===== src/rtl/nat_join2_d_sync.sv =====
`default_nettype none
// ============================================================================
// Module      : nat_join2_d_sync
// Description : Two-input join with delayed free return. Collects one drive
//               event (plus data word) from each of two upstream producers,
//               issues a single joined drive downstream carrying
//               {data1, data0}, then returns a free to both producers
//               FREE_DELAY cycles after the downstream free is accepted.
//               Protocol violations are ignored and raise a sticky error.
// Ports       : clk, rst              - clock, synchronous active-high reset
//               i_drive0/1, i_data0/1 - upstream drive pulses and data
//               o_driveNext, o_data   - joined drive pulse and {d1, d0}
//               i_freeNext            - downstream free pulse
//               o_free0/1             - free pulses back to upstream
//               o_err                 - sticky protocol-error flag
// Revision    : 1.0 - initial release
// ============================================================================
module nat_join2_d_sync #(
  parameter int DATA_WIDTH = 10,
  parameter int FREE_DELAY = 2
) (
  input  logic                    clk,
  input  logic                    rst,
  input  logic                    i_drive0,
  input  logic                    i_drive1,
  input  logic [DATA_WIDTH-1:0]   i_data0,
  input  logic [DATA_WIDTH-1:0]   i_data1,
  output logic                    o_driveNext,
  output logic [2*DATA_WIDTH-1:0] o_data,
  input  logic                    i_freeNext,
  output logic                    o_free0,
  output logic                    o_free1,
  output logic                    o_err
);

  typedef enum logic [2:0] {
    COLLECT   = 3'd0,
    FIRE      = 3'd1,
    WAIT_FREE = 3'd2,
    DELAY     = 3'd3,
    RELEASE   = 3'd4
  } state_t;

  // Counter reload value; guarded so FREE_DELAY=0 does not wrap.
  localparam int         C_LOAD_I   = (FREE_DELAY > 0) ? (FREE_DELAY - 1) : 0;
  localparam logic [3:0] C_CNT_LOAD = C_LOAD_I[3:0];

  state_t                  r_state, w_state_nxt;
  logic                    r_arr0, r_arr1, w_arr0_nxt, w_arr1_nxt;
  logic [DATA_WIDTH-1:0]   r_d0, r_d1, w_d0_nxt, w_d1_nxt;
  logic [3:0]              r_cnt, w_cnt_nxt;
  logic [2*DATA_WIDTH-1:0] r_data, w_data_nxt;
  logic                    r_err;

  logic w_in_collect;
  logic w_acc0, w_acc1;
  logic w_free_ok, w_acc_free;
  logic w_err_evt;

  always_comb begin
    w_state_nxt = r_state;
    w_arr0_nxt  = r_arr0;
    w_arr1_nxt  = r_arr1;
    w_d0_nxt    = r_d0;
    w_d1_nxt    = r_d1;
    w_cnt_nxt   = r_cnt;
    w_data_nxt  = r_data;

    w_in_collect = (r_state == COLLECT);
    // A drive is only taken in COLLECT into an empty slot; anything else is
    // dropped and flagged without disturbing the held word.
    w_acc0       = i_drive0 && w_in_collect && !r_arr0;
    w_acc1       = i_drive1 && w_in_collect && !r_arr1;
    w_free_ok    = (r_state == FIRE) || (r_state == WAIT_FREE);
    w_acc_free   = i_freeNext && w_free_ok;
    w_err_evt    = (i_drive0 && !w_acc0) || (i_drive1 && !w_acc1) ||
                   (i_freeNext && !w_free_ok);

    if (w_acc0) begin
      w_arr0_nxt = 1'b1;
      w_d0_nxt   = i_data0;
    end
    if (w_acc1) begin
      w_arr1_nxt = 1'b1;
      w_d1_nxt   = i_data1;
    end

    case (r_state)
      COLLECT: begin
        // Output word is captured on the same edge that completes the pair,
        // so it is already valid in the FIRE cycle and held afterwards.
        if (w_arr0_nxt && w_arr1_nxt) begin
          w_state_nxt = FIRE;
          w_data_nxt  = {w_d1_nxt, w_d0_nxt};
        end
      end
      FIRE, WAIT_FREE: begin
        if (w_acc_free) begin
          if (FREE_DELAY == 0) begin
            w_state_nxt = RELEASE;
          end else begin
            w_state_nxt = DELAY;
            w_cnt_nxt   = C_CNT_LOAD;
          end
        end else begin
          w_state_nxt = WAIT_FREE;
        end
      end
      DELAY: begin
        if (r_cnt == 4'd0) begin
          w_state_nxt = RELEASE;
        end else begin
          w_cnt_nxt = r_cnt - 4'd1;
        end
      end
      RELEASE: begin
        w_arr0_nxt  = 1'b0;
        w_arr1_nxt  = 1'b0;
        w_state_nxt = COLLECT;
      end
      default: begin
        w_state_nxt = COLLECT;
      end
    endcase
  end

  always_ff @(posedge clk) begin
    if (rst) begin
      r_state <= COLLECT;
      r_arr0  <= 1'b0;
      r_arr1  <= 1'b0;
      r_d0    <= '0;
      r_d1    <= '0;
      r_cnt   <= 4'd0;
      r_data  <= '0;
      r_err   <= 1'b0;
    end else begin
      r_state <= w_state_nxt;
      r_arr0  <= w_arr0_nxt;
      r_arr1  <= w_arr1_nxt;
      r_d0    <= w_d0_nxt;
      r_d1    <= w_d1_nxt;
      r_cnt   <= w_cnt_nxt;
      r_data  <= w_data_nxt;
      r_err   <= r_err | w_err_evt;
    end
  end

  assign o_driveNext = (r_state == FIRE);
  assign o_free0     = (r_state == RELEASE);
  assign o_free1     = (r_state == RELEASE);
  assign o_data      = r_data;
  assign o_err       = r_err;

endmodule
`default_nettype wire


===== config.mk =====
export PLATFORM = ihp-sg13g2
export DESIGN_NAME = nat_join2_d_sync
export DESIGN_NICKNAME = d
export VERILOG_FILES = /design/src/rtl/nat_join2_d_sync.sv
export SDC_FILE = /design/constraint.sdc
export NUM_CORES = 1
export LEC_CHECK = 0
export BUFFER_PORTS_ARGS = -buffer_cell sg13g2_buf_2
export CAP_MARGIN = 20
export CORE_UTILIZATION = 51
export CTS_BUF_LIST = sg13g2_buf_4
export CTS_CLUSTER_DIAMETER = 200
export DETAILED_ROUTE_END_ITERATION = 10
export GPL_TIMING_DRIVEN = 0
export PLACE_DENSITY = 0.83
export REMOVE_ABC_BUFFERS = 1
export SLEW_MARGIN = 20
export SYNTH_ARGS = -nofsm -noshare
export SYNTH_HDL_FRONTEND = slang
export SYNTH_SLANG_ARGS = --single-unit

===== constraint.sdc =====
create_clock -name clk -period 1 [get_ports clk]
set_input_delay 0.1 -clock clk [delete_from_list [all_inputs] [get_ports clk]]
set_output_delay 0.1 -clock clk [all_outputs]
set_load 0.005 [all_outputs]

Yosys cells after proc, flatten, opt, wreduce, memory -nomap -nowiden
Cells that the tools add are included.
{ "totals": {"regBits": 50, "in_bits": 25, "output_inout_bits": 24, "word_cells": 54} }
{ "classes": {"addsub": 1, "eq_ne": 8, "n_mux": 11, "bitwise_logic": 1, "n_reduce_logical": 25} }
{ "op_table": {"columns": ["cell", "count"], "rows": [
  ["2-to-1 mux 10 bit", 2],
  ["logical AND 1 bit", 9],
  ["one-hot mux 3 bit (3 select lines)", 1],
  ["2-to-1 mux 4 bit", 2],
  ["one-hot mux 4 bit (2 select lines)", 1],
  ["== test 3 x 2 -> 1 bit (second input constant)", 2],
  ["2-to-1 mux 3 bit", 2],
  ["inequality test 2 bit (second input constant)", 3],
  ["zero test 1 bit", 5],
  ["zero test 4 bit", 1],
  ["AND reduction 2 bit", 2],
  ["OR reduction 2 bit", 2],
  ["subtractor 4 x 1 -> 4 bit (second input constant)", 1],
  ["== test 3 x 1 -> 1 bit (second input constant)", 1],
  ["== test 3 bit (second input constant)", 1],
  ["zero test 3 bit", 1],
  ["logical OR 1 bit", 3],
  ["2-to-1 mux 1 bit", 3],
  ["AND reduction 3 bit", 1],
  ["inequality test 2 x 1 -> 1 bit (second input constant)", 1],
  ["nonzero test 2 bit", 1],
  ["bitwise OR 1 bit", 1]
]} }

Longest topological paths before layout
Gate-level depths: netlist of run 1.
{ "depth": {"word_depth": 8, "mapped_depth": 7, "depth_no_buf": 4} }

Least setup slack after synthesis of run 1
OpenSTA, ideal clock, no wires.
{ "synth_path": {"path_kind": "register -> register", "from": "register r_state[1]", "to": "register r_data[11], in the netlist o_data[11]", "setup_time_ns": 0.138, "arrival_time_ns": 0.862, "setup_slack_ns": -0.001, "stages_incl_launch_ff": 7, "path_buffers": 3, "period_less_slack_ns": 1.001, "path_cell_list": "dfrbpq_1 > buf_8 > nor3_2 > nand3_1 > buf_4 > buf_8 > a221oi_1"} }
{ "synth_via": {"elab_chain_cells": 6, "elab_cells_between_ends": 10} }
{ "synth_lines": {"columns": ["item", "line_no", "rtl"], "rows": [
  ["start: declaration", "48", "state_t r_state, w_state_nxt;"],
  ["start signal: assignment", "138", "r_state <= w_state_nxt;"],
  ["zero test 3 bit (*)", "69, 88", null],
  ["logical AND 1 bit (on tied branches) (2 in a row)", "72, 73", null],
  ["2-to-1 mux 1 bit (on tied branches)", "79, 83", null],
  ["logical AND 1 bit", "92", "if (w_arr0_nxt && w_arr1_nxt) begin"],
  ["AND reduction 2 bit (no source line)", null, null],
  ["end signal: assignment", "144", "r_data <= w_data_nxt;"],
  ["end: declaration", "52", "logic [2*DATA_WIDTH-1:0] r_data, w_data_nxt;"]
]} }
Mark *: on every way between the ends. The rest lies on a longest branch, timed or not.
A chain may end at the register's enable or synchronous reset.

Worst setup path after layout of run 1
{ "layout_path": {"from": "register r_state[2]", "to": "register r_data[10], in the netlist o_data[10]"} }
The elaborated chain is that of the path after synthesis.

==> flow_metrics.tcl, run 1 <==
set metrics [dict create \
    status "finished with violations" \
    violations "setup timing" \
    final_hold_viol_count 0 \
    drv_fanout 0 \
    hold_buffers 0 \
    cp_top_family "buffers and inverters" \
    crit_path_start_kind "register" \
    cts_made_buffers 9 \
    min_period_ns 1.066 \
    die_w_um 127.1 \
    postRouteAntennaNets 0 \
    groute.layer.metal4.usage_pct 0.05889 \
    synth_area_leaders "dfrbpq_1, a21oi_1, nand2_1, a221oi_1, buf_8" \
    skew_ns 0.007873 \
    yosysTopAreaCell "dfrbpq_1" \
    firstDrtPassIters 4 \
    initial_utilization_pct 54.25 \
    worstRegToRegCells 6 \
    yosysWarnings 1 \
    required_ns 1.09 \
    crit_start "r_state[2]" \
    slowest_delay_ns 0.20 \
    timing.rr.end "o_data[10]" \
    worst_pin_slew_ns 0.2104 \
    setup_ws_ns -0.06624 \
    r2r-start "r_state[2]" \
    r2r_setup_slack_ns -0.07 \
    metal4_length_um 343 \
    metal2_usage_pct 19.49 \
    port-buffer-count 48 \
    comb_power_share_pct 23.2 \
    place_inst 355 \
    timing.fmax_mhz 937.9 \
    synthCells 250 \
    vias 2148 \
    ir_drop_uv 7772 \
    cp_num_cells 6 \
    cts_tree "done" \
    leakage_nw 171.5 \
    instances_no_fill 386 \
    dr.first_iter.drc_count 193 \
    criticalPathCategory "reg -> reg" \
    power_frac_seq_pct 61.0 \
    slew_viol_final 0 \
    design.core.area_mm2 0.007971 \
    rsz0062_at_grt "yes" \
    stdcell_area_mm2 0.005866 \
    synth.yosys.seq_area_share_pct 56.65 \
    io_pins 49 \
    clock_sinks 50 \
    syn_area_per_cell_um2 17.29 \
    worstHoldStart "i_data0[8]" \
    path_clk_slew_ns 0.05 \
    critPathCaptureType "register" \
    vias_per_cell 5.565 \
    grt_first_pass_wirelength_mm 13.16 \
    worstPathMaxFanout 7 \
    overflow 0 \
    diodes 0 \
    finalSetupViolCount 23 \
    path_cells "nor3_2 > nand3_1 > buf_2 > buf_8 > buf_16 > a221oi_1" \
    hold_path_class "in -> reg" \
    cts_htree_levels 3 \
    power_density_mw_per_mm2 870.3 \
    die-area_mm2 0.01615 \
    power.internal_mw 4.016 \
    wl_metal2_mm 5.031 \
    hold_path_depth 3 \
    syn_area_mm2 0.004324 \
    dpl-instance-area_mm2 0.005066 \
    grt_max_degree 9 \
    nFillCells 357 \
    antenna_found_initial 0 \
    ys_types 26 \
    p_switching_mw 1.089 \
    clk_path_buf_depth 2 \
    tapCellCount 0 \
    gp_congestion 0.4870 \
    sw_frac_of_total_pct 21.33 \
    fin_nets 407 \
    slew_headroom_pct 91.61 \
    top_usage_layer "Metal2" \
    grt_pass1_vias 2131 \
    fin_util_pct 73.59 \
    crit_buf_inv 3 \
    root_buffer "buf_4" \
    die-height_um 127.1 \
    clk_latency_ns 0.24 \
    post-route-drc-count 0 \
    wl_per_cell_um 23.16 \
    drt_wl_total_mm 8.939 \
    drive_gt1_share_pct 30.05 \
    metal3_length_mm 3.564 \
    grtUsageTotal_pct 7.286 \
    p_total_mw 5.105 \
    max-cap-violations 0 \
    endpoint "o_data[10]" \
    post-route-period-util_pct 106.6 \
    dpl.hpwl_mm 6.050 \
    pwr-share-clk_pct 15.9 \
    fp-row-count 23 \
    final.setup.tns_ns -0.6732 \
    ys_ff_latch 50 \
    synth_top_area_share_pct 56.65 \
    cp_slowest_cell "dfrbpq_2" \
    critical_path_arrival_ns 1.15 \
    syn2layout_area_growth_pct 35.67 \
    gr-usage-metal3_pct 10.67 \
]
timing repair:
action	4_1_cts	5_1_grt
pin swaps	19	20
setup buffers	11	8
resized for setup	44	41
endpoints found under the setup margin	47	47
power groups by stage:
stage / sequential, mW / clock, mW / combinational (mW)
finish: 3.11 / 0.809 / 1.18
global route: 3.13 / 0.904 / 1.29
CTS: 3.11 / 0.820 / 0.988
detailed placement: 3.15 / 0 / 0.748
global placement: 3.15 / 0 / 0.679
floorplan: 3.15 / 0 / 0.403
Yosys cell counts:
| cell | instances |
|---|---|
| nor2b_1 | 7 |
| nand3b_1 | 1 |
| a22oi_1 | 3 |
| buf_1 | 7 |
| a221oi_1 | 20 |
| and2_1 | 5 |
| nand2_1 | 43 |
| or2_1 | 5 |
| buf_8 | 5 |
| buf_4 | 3 |
| or4_1 | 1 |
| nor2_1 | 6 |
| nor3_1 | 6 |
| buf_2 | 2 |
| nand2b_1 | 6 |
| nor3_2 | 1 |
| a21oi_1 | 46 |
| or3_1 | 2 |
| dfrbpq_1 | 50 |
| nand3_1 | 1 |
| a21o_1 | 1 |
| inv_1 | 20 |
| tiehi | 1 |
| o21ai_1 | 5 |
| nor4_1 | 1 |
| nand2_2 | 2 |
per-stage QoR:
stage	worst slack (ns)	hold slack (ns)
floorplan	-0.7063	0.1527
global placement	-1.249	0.2765
detailed placement	-0.4617	0.2792
CTS	-0.06861	0.02938
global route	-0.1323	0.02291
finish	-0.06624	0.04198
sequential cells by signal (all words and copies together) (netlist names):
register  flops
r_arr0        1
r_d0         10
o_err         1
r_d1         10
r_cnt         4
r_arr1        1
o_data       20
r_state       3
cell type report:
class                   count  area, um^2  area share (%)
tie cells                  50       362.9           6.186
flip-flops and latches     50        2455           41.85
clock buffers               9       130.6           2.227
clock inverters             6       32.66          0.5568
repair buffers             89        1109           18.90
inverters                  20       108.9           1.856
multi-input cells         162        1667           28.43
worst min path at each step:
| stage | to |
|---|---|
| CTS | r_d1[0] |
| detailed placement | r_d1[5] |
| floorplan | r_cnt[0] |
| finish | r_d0[8] |
| global route | r_d1[4] |
| global placement | r_d1[5] |
layer usage:
layer	vias to the layer above	share of wire [%]
Metal1	1119	-
Metal2	966	56
Metal3	63	40
Metal4	0	3.8
Metal5	-	0
cell families after synthesis:
logic type,share of synthesized area (%)
buffers and inverters,7.847
DFF,56.65
and+or+nand+nor,16.87
other,0.1679
AOI/OAI and AO/OA,18.46
placed cells by master, fill, tap and decap left out, types with 4 or more instances in the layout:
cell type and count:
buf_16 4, buf_2 50, a21oi_2 13, buf_4 10, a21oi_1 33, or2_1 5, o21ai_1 5, nand2_2 18
nor3_1 6, nor2_1 6, a221oi_1 20, dfrbpq_1 47, inv_1 26, buf_1 21, nand2b_1 6, nor2b_1 5
nand2_1 27, buf_8 13, tiehi 50
tightest hold or removal path: stages:
cell,delay (ns)
buf_2,0.06
nand2_2,0.03
a21oi_2,0.04
No activity file was read; power rests on OpenSTA's default activity.
==> run 2: changes to the inputs <==
--- a/config.mk
+++ b/config.mk
@@ -5,14 +5,16 @@
 export SDC_FILE = /design/constraint.sdc
 export NUM_CORES = 1
 export LEC_CHECK = 0
+export ABC_AREA = 1
 export BUFFER_PORTS_ARGS = -buffer_cell sg13g2_buf_2
 export CAP_MARGIN = 20
-export CORE_UTILIZATION = 51
+export CORE_UTILIZATION = 52
 export CTS_BUF_LIST = sg13g2_buf_4
 export CTS_CLUSTER_DIAMETER = 200
 export DETAILED_ROUTE_END_ITERATION = 10
+export GPL_ROUTABILITY_DRIVEN = 0
 export GPL_TIMING_DRIVEN = 0
-export PLACE_DENSITY = 0.83
+export PLACE_DENSITY = 0.84
 export REMOVE_ABC_BUFFERS = 1
 export SLEW_MARGIN = 20
 export SYNTH_ARGS = -nofsm -noshare
==> flow_metrics.tcl, run 2 <==
set metrics [dict create \
    drive_gt1_share_pct 22.78 \
    setup_ws_ns -0.08839 \
    wl_metal2_mm 4.992 \
    syn_area_mm2 0.004663 \
    synthCells 331 \
    firstDrtPassIters 4 \
    grtUsageTotal_pct 7.682 \
    place_ws_ns -0.6938 \
    syn2layout_area_growth_pct 31.91 \
    crit_path_start_kind "register" \
    layout_commonest_cell "nand2_1" \
    grt_pass1_vias 2417 \
    clock_sinks 50 \
    critPathCaptureType "register" \
    synth-main-ff-cell "dfrbpq_1" \
    overflow 0 \
    largest_register_ffs 20 \
    power_density_mw_per_mm2 1166 \
    vias 2345 \
    synth_top_area_share_pct 52.53 \
    path_clk_slew_ns 0.05 \
    most-common-layout-cells "nand2_1, buf_2, inv_1, tiehi, dfrbpq_1" \
    fp-row-count 24 \
    port-buffer-count 48 \
    status "finished with violations" \
    die-height_um 129.7 \
    clk_latency_ns 0.24 \
    yosysWarnings 1 \
    dpl.hpwl_mm 6.956 \
    fin_hold_ws_ns 0.08949 \
    synth_common_cells "nand2_1, inv_1, dfrbpq_1" \
    highest-signal-layer "Metal4" \
    post-route-drc-count 0 \
    die-area_mm2 0.01682 \
    min_period_ns 1.088 \
    grt_first_pass_wirelength_mm 14.65 \
    fin_nets 495 \
    criticalPathCategory "reg -> reg" \
    die_w_um 129.7 \
    metal3_length_mm 3.865 \
    synth.yosys.seq_area_share_pct 52.53 \
    metal4_length_um 459 \
    design.core.area_mm2 0.008535 \
    final.setup.tns_ns -1.270 \
    clk_path_buf_depth 2 \
    antenna_found_initial 0 \
    ys_ff_latch 50 \
    leakage_nw 185.8 \
    slew_headroom_pct 91.41 \
    timing.fmax_mhz 918.8 \
    skew_ns 0.006172 \
    cts_htree_levels 3 \
    worstPathMaxFanout 8 \
    worst_pin_slew_ns 0.2155 \
    io_pins 49 \
    critical_path_arrival_ns 1.21 \
    ir_drop_uv 9771 \
    yosysTopAreaCell "dfrbpq_1" \
    drt_wl_total_mm 9.316 \
    post-route-period-util_pct 108.8 \
    dr.first_iter.drc_count 152 \
    wl_per_cell_um 19.65 \
    syn_area_per_cell_um2 14.09 \
    diodes 0 \
    violations "setup timing" \
    grt_max_degree 9 \
    max-cap-violations 0 \
    synth_area_leaders "dfrbpq_1, nand2_1, inv_1, nand4_1, nor2b_1" \
    cts_made_buffers 9 \
    fin_util_pct 72.07 \
    tapCellCount 0 \
    drv_fanout 0 \
    vias_per_cell 4.947 \
    ys_types 21 \
    nFillCells 411 \
    dpl-instance-area_mm2 0.005509 \
    initial_utilization_pct 54.63 \
    stdcell_area_mm2 0.006151 \
    rsz0062_at_grt "yes" \
    hold_path_class "in -> reg" \
    cts_tree "done" \
    slew_viol_final 0 \
    yosysMostFrequentCell "nand2_1" \
    postRouteAntennaNets 0 \
    required_ns 1.12 \
    final_hold_viol_count 0 \
    hold_buffers 0 \
    finalSetupViolCount 25 \
    root_buffer "buf_4" \
]
## run 2: cell types whose count changed in the layout (fill, tap and decap cells not counted), sizes merged, moves of 5 or more
| cell | previous run | this run |
|---|---|---|
| a221oi | 20 | 1 |
| nand2b | 6 | 21 |
| nand4 | 0 | 23 |
| and2 | 5 | 0 |
| nand2 | 45 | 95 |
| nor2b | 7 | 21 |
| inv | 26 | 57 |
| buf | 98 | 106 |
| nor2 | 6 | 28 |
| or2 | 5 | 0 |
| a21oi | 46 | 11 |
## run 2: cells by family after synthesis
family	Yosys count	synth area share [%]
and+or+nand+nor	195	34.55
other	1	0.1556
AOI/OAI and AO/OA	16	3.463
DFF	50	52.53
buffers and inverters	69	9.300
## run 2: repair_timing
item	in CTS	in global routing
endpoints found under the setup margin	46	48
cloned	0	0
setup buffers	13	10
pin swaps	6	12
resized for setup	47	18
## run 2: layer usage
metal / GRT usage (%) / vias up
Metal1: - / 1280
Metal3: 11.27 / 67
Metal2: 20.44 / 998
Metal5: 0 / -
Metal4: 0.2490 / 0
## run 2: metrics by stage
step / power (mW) / instances
3_5_place_dp: 5.684 / 439
6_report: 7.169 / 474
2_1_floorplan: 4.918 / 362
4_1_cts: 6.964 / 464
3_3_place_gp: 5.487 / 410
5_1_grt: 7.597 / 474
## run 2: path summary, 6_finish.rpt
| check | start | end | slack [ns] | cells after the start |
|---|---|---|---|---|
| worst min register to register | r_cnt[3] | r_cnt[3] | 0.28 | 2 |
| worst min-delay path | i_freeNext | o_err | 0.09 | 3 |
| worst max-delay path | r_state[0] | r_state[2] | -0.09 | 8 |
| worst max register to register | r_state[0] | r_state[2] | -0.09 | 8 |
## run 2: cell type report
| class | instances | area, um^2 | area share [%] |
|---|---|---|---|
| repair buffers | 97 | 1038 | 16.87 |
| tie cells | 50 | 362.9 | 5.900 |
| clock inverters | 6 | 32.66 | 0.5310 |
| inverters | 51 | 295.7 | 4.808 |
| multi-input cells | 211 | 1833 | 29.79 |
| clock buffers | 9 | 130.6 | 2.124 |
| flip-flops and latches | 50 | 2459 | 39.97 |
## run 2: worst max-delay path: stages (launching register included)
cell and delay, ns:
dfrbpq_2 0.20, buf_1 0.08, nor3_2 0.12, buf_2 0.12, buf_8 0.08, a21oi_2 0.06, o21ai_1 0.14, nand2_1 0.10
nor2_2 0.06
## run 2: power by group
group,total (mW),internal (mW),switching [mW]
clock,0.798,0.350,0.448
sequential,3.62,3.47,0.150
combinational,2.75,1.46,1.29
==> run 3: changes to the inputs <==
--- a/config.mk
+++ b/config.mk
@@ -8,13 +8,16 @@
 export ABC_AREA = 1
 export BUFFER_PORTS_ARGS = -buffer_cell sg13g2_buf_2
 export CAP_MARGIN = 20
-export CORE_UTILIZATION = 52
+export CELL_PAD_IN_SITES_DETAIL_PLACEMENT = 1
+export CELL_PAD_IN_SITES_GLOBAL_PLACEMENT = 2
+export CORE_ASPECT_RATIO = 1.75
+export CORE_UTILIZATION = 32
 export CTS_BUF_LIST = sg13g2_buf_4
 export CTS_CLUSTER_DIAMETER = 200
 export DETAILED_ROUTE_END_ITERATION = 10
 export GPL_ROUTABILITY_DRIVEN = 0
 export GPL_TIMING_DRIVEN = 0
-export PLACE_DENSITY = 0.84
+export PLACE_DENSITY = 0.82
 export REMOVE_ABC_BUFFERS = 1
 export SLEW_MARGIN = 20
 export SYNTH_ARGS = -nofsm -noshare
==> flow_metrics.tcl, run 3 (synthesis gave the netlist of run 2 again) <==
set metrics [dict create \
    status "finished with violations" \
    violations "setup timing" \
    dpl.hpwl_mm 7.808 \
    grt_max_degree 9 \
    min_period_ns 1.127 \
    postRouteAntennaNets 0 \
    firstDrtPassIters 4 \
    sw_frac_of_total_pct 27.82 \
    port-buffer-count 48 \
    design.core.area_mm2 0.01406 \
    clock_sinks 50 \
    crit_path_start_kind "register" \
    p_total_mw 7.878 \
    grt_pass1_vias 2351 \
    syn2layout_area_growth_pct 42.68 \
    drive_gt1_share_pct 34.97 \
    hold_path_class "in -> reg" \
    crit_buf_inv 4 \
    cp_top_family "buffers and inverters" \
    worst_pin_slew_ns 0.2540 \
    nFillCells 1022 \
    tapCellCount 0 \
    ir_drop_uv 7954 \
    io_pins 49 \
    dr.first_iter.drc_count 147 \
    regArea_mm2 0.002462 \
    hold_buffers 0 \
    drv_fanout 0 \
    drt_wl_total_mm 11.11 \
    post-route-period-util_pct 112.7 \
    fp-row-count 41 \
    grtUsageTotal_pct 5.987 \
    endpoint "o_data[4]" \
    root_buffer "buf_4" \
    cts_tree "done" \
    rsz0062_at_grt "yes" \
    most-common-layout-cells "buf_2, inv_1, nand2_2, tiehi, dfrbpq_1" \
    criticalPathCategory "reg -> reg" \
    cp_num_cells 10 \
    multiInputGateArea_mm2 0.002030 \
    critical_path_arrival_ns 1.26 \
    max-cap-violations 0 \
    cts_made_buffers 9 \
    largest_register_ffs 20 \
    required_ns 1.13 \
    slew_headroom_pct 89.87 \
    leakage_nw 450.5 \
    slowest_delay_ns 0.21 \
    die-area_mm2 0.02458 \
    skew_ns 0.004510 \
    overflow 0 \
    r2r_setup_slack_ns -0.13 \
    critPathCaptureType "register" \
    timing.rr.end "o_data[4]" \
    path_clk_slew_ns 0.05 \
    power.internal_mw 5.686 \
    worstPathMaxFanout 7 \
    antenna_found_initial 0 \
    clk_latency_ns 0.24 \
    fin_nets 510 \
    power_frac_seq_pct 45.9 \
    comb_power_share_pct 43.6 \
    grt_first_pass_wirelength_mm 15.79 \
    path_cells "nor2_2 > nand2_2 > a221oi_1 > buf_2 > buf_8 > buf_1 > buf_8 > nand2_1 > nand2_1 > nor2b_1" \
    setup_ws_ns -0.1266 \
    worstRegToRegCells 10 \
    post-route-drc-count 0 \
    initial_utilization_pct 33.17 \
    die-height_um 194.7 \
    wl_per_cell_um 22.72 \
    timing.fmax_mhz 887.6 \
    crit_start "r_state[1]" \
    layout_commonest_cell "buf_2" \
    finalSetupViolCount 25 \
    pwr-share-clk_pct 10.5 \
    cts_htree_levels 3 \
    vias_per_cell 4.865 \
    clk_path_buf_depth 2 \
    final_hold_viol_count 0 \
    p_switching_mw 2.192 \
    vias 2379 \
    cp_slowest_cell "dfrbpq_2" \
    die_w_um 126.3 \
    slew_viol_final 0 \
    final.setup.tns_ns -2.138 \
    r2r-start "r_state[1]" \
    power_density_mw_per_mm2 1184 \
    diodes 0 \
]
==> run 3: cell types whose count changed in the layout (fill, tap and decap cells not counted), sizes merged <==
cell / delta
buf: +15
==> run 3: through the flow <==
stage / std cells / hold slack (ns) / setup slack, ns / utilization (%) / area, um^2
6_report: 489 / 0.05537 / -0.1266 / 47.32 / 6653
2_1_floorplan: 362 / 0.1527 / -0.8215 / - / 4863
3_5_place_dp: 439 / 0.2712 / -0.8176 / 39.18 / 5509
3_3_place_gp: 410 / 0.2681 / -1.940 / 37.68 / 5298
5_1_grt: 489 / 0.04092 / -0.2216 / 47.32 / 6653
4_1_cts: 470 / 0.04447 / -0.1515 / 42.88 / 6029
==> run 3: worst min-delay path, stage by stage <==
cell and delay, ns:
buf_2 0.06, nand2_1 0.04, a21oi_1 0.06
==> run 3: worst min-delay path by stage <==
stage | start | endpoint | depth (start not counted)
after floorplan | rst | o_err | 1
after global placement | r_cnt[3] | r_cnt[3] | 2
after detailed placement | r_cnt[3] | r_cnt[3] | 2
after CTS | i_freeNext | o_err | 3
after global routing | i_freeNext | o_err | 3
final | i_freeNext | o_err | 3
==> run 3: timing repair <==
action,4_1_cts,5_1_grt
gates resized for setup,45,103
pin swaps,4,11
setup endpoints to repair,49,44
setup buffers,16,21
cloned,0,0
==> run 3: layout make-up <==
class | instances | area share (%)
clock buffers | 9 | 1.963
clock inverters | 6 | 0.4909
inverters | 51 | 4.609
multi-input cells | 211 | 30.52
flip-flops and latches | 50 | 37.01
tie cells | 50 | 5.454
repair buffers | 112 | 19.96
==> run 3: per-layer routing <==
| layer | wire length (um) | vias up | track usage (%) | share of wire, % |
|---|---|---|---|---|
| Metal1 | - | 1314 | - | - |
| Metal2 | 6865 | 1044 | 16.74 | 62 |
| Metal5 | 0 | - | 0 | 0 |
| Metal3 | 4146 | 21 | 8.134 | 37 |
| Metal4 | 96 | 0 | 0 | 0.86 |
==> run 3: power groups by stage <==
stage          Combinational (mW)  Sequential (mW)  Clock [mW]
6_report                     3.43             3.62       0.830
2_1_floorplan                1.29             3.63           0
4_1_cts                      2.59             3.61       0.860
3_5_place_dp                 2.08             3.64           0
5_1_grt                      3.76             3.64       0.931
3_3_place_gp                 1.93             3.63           0
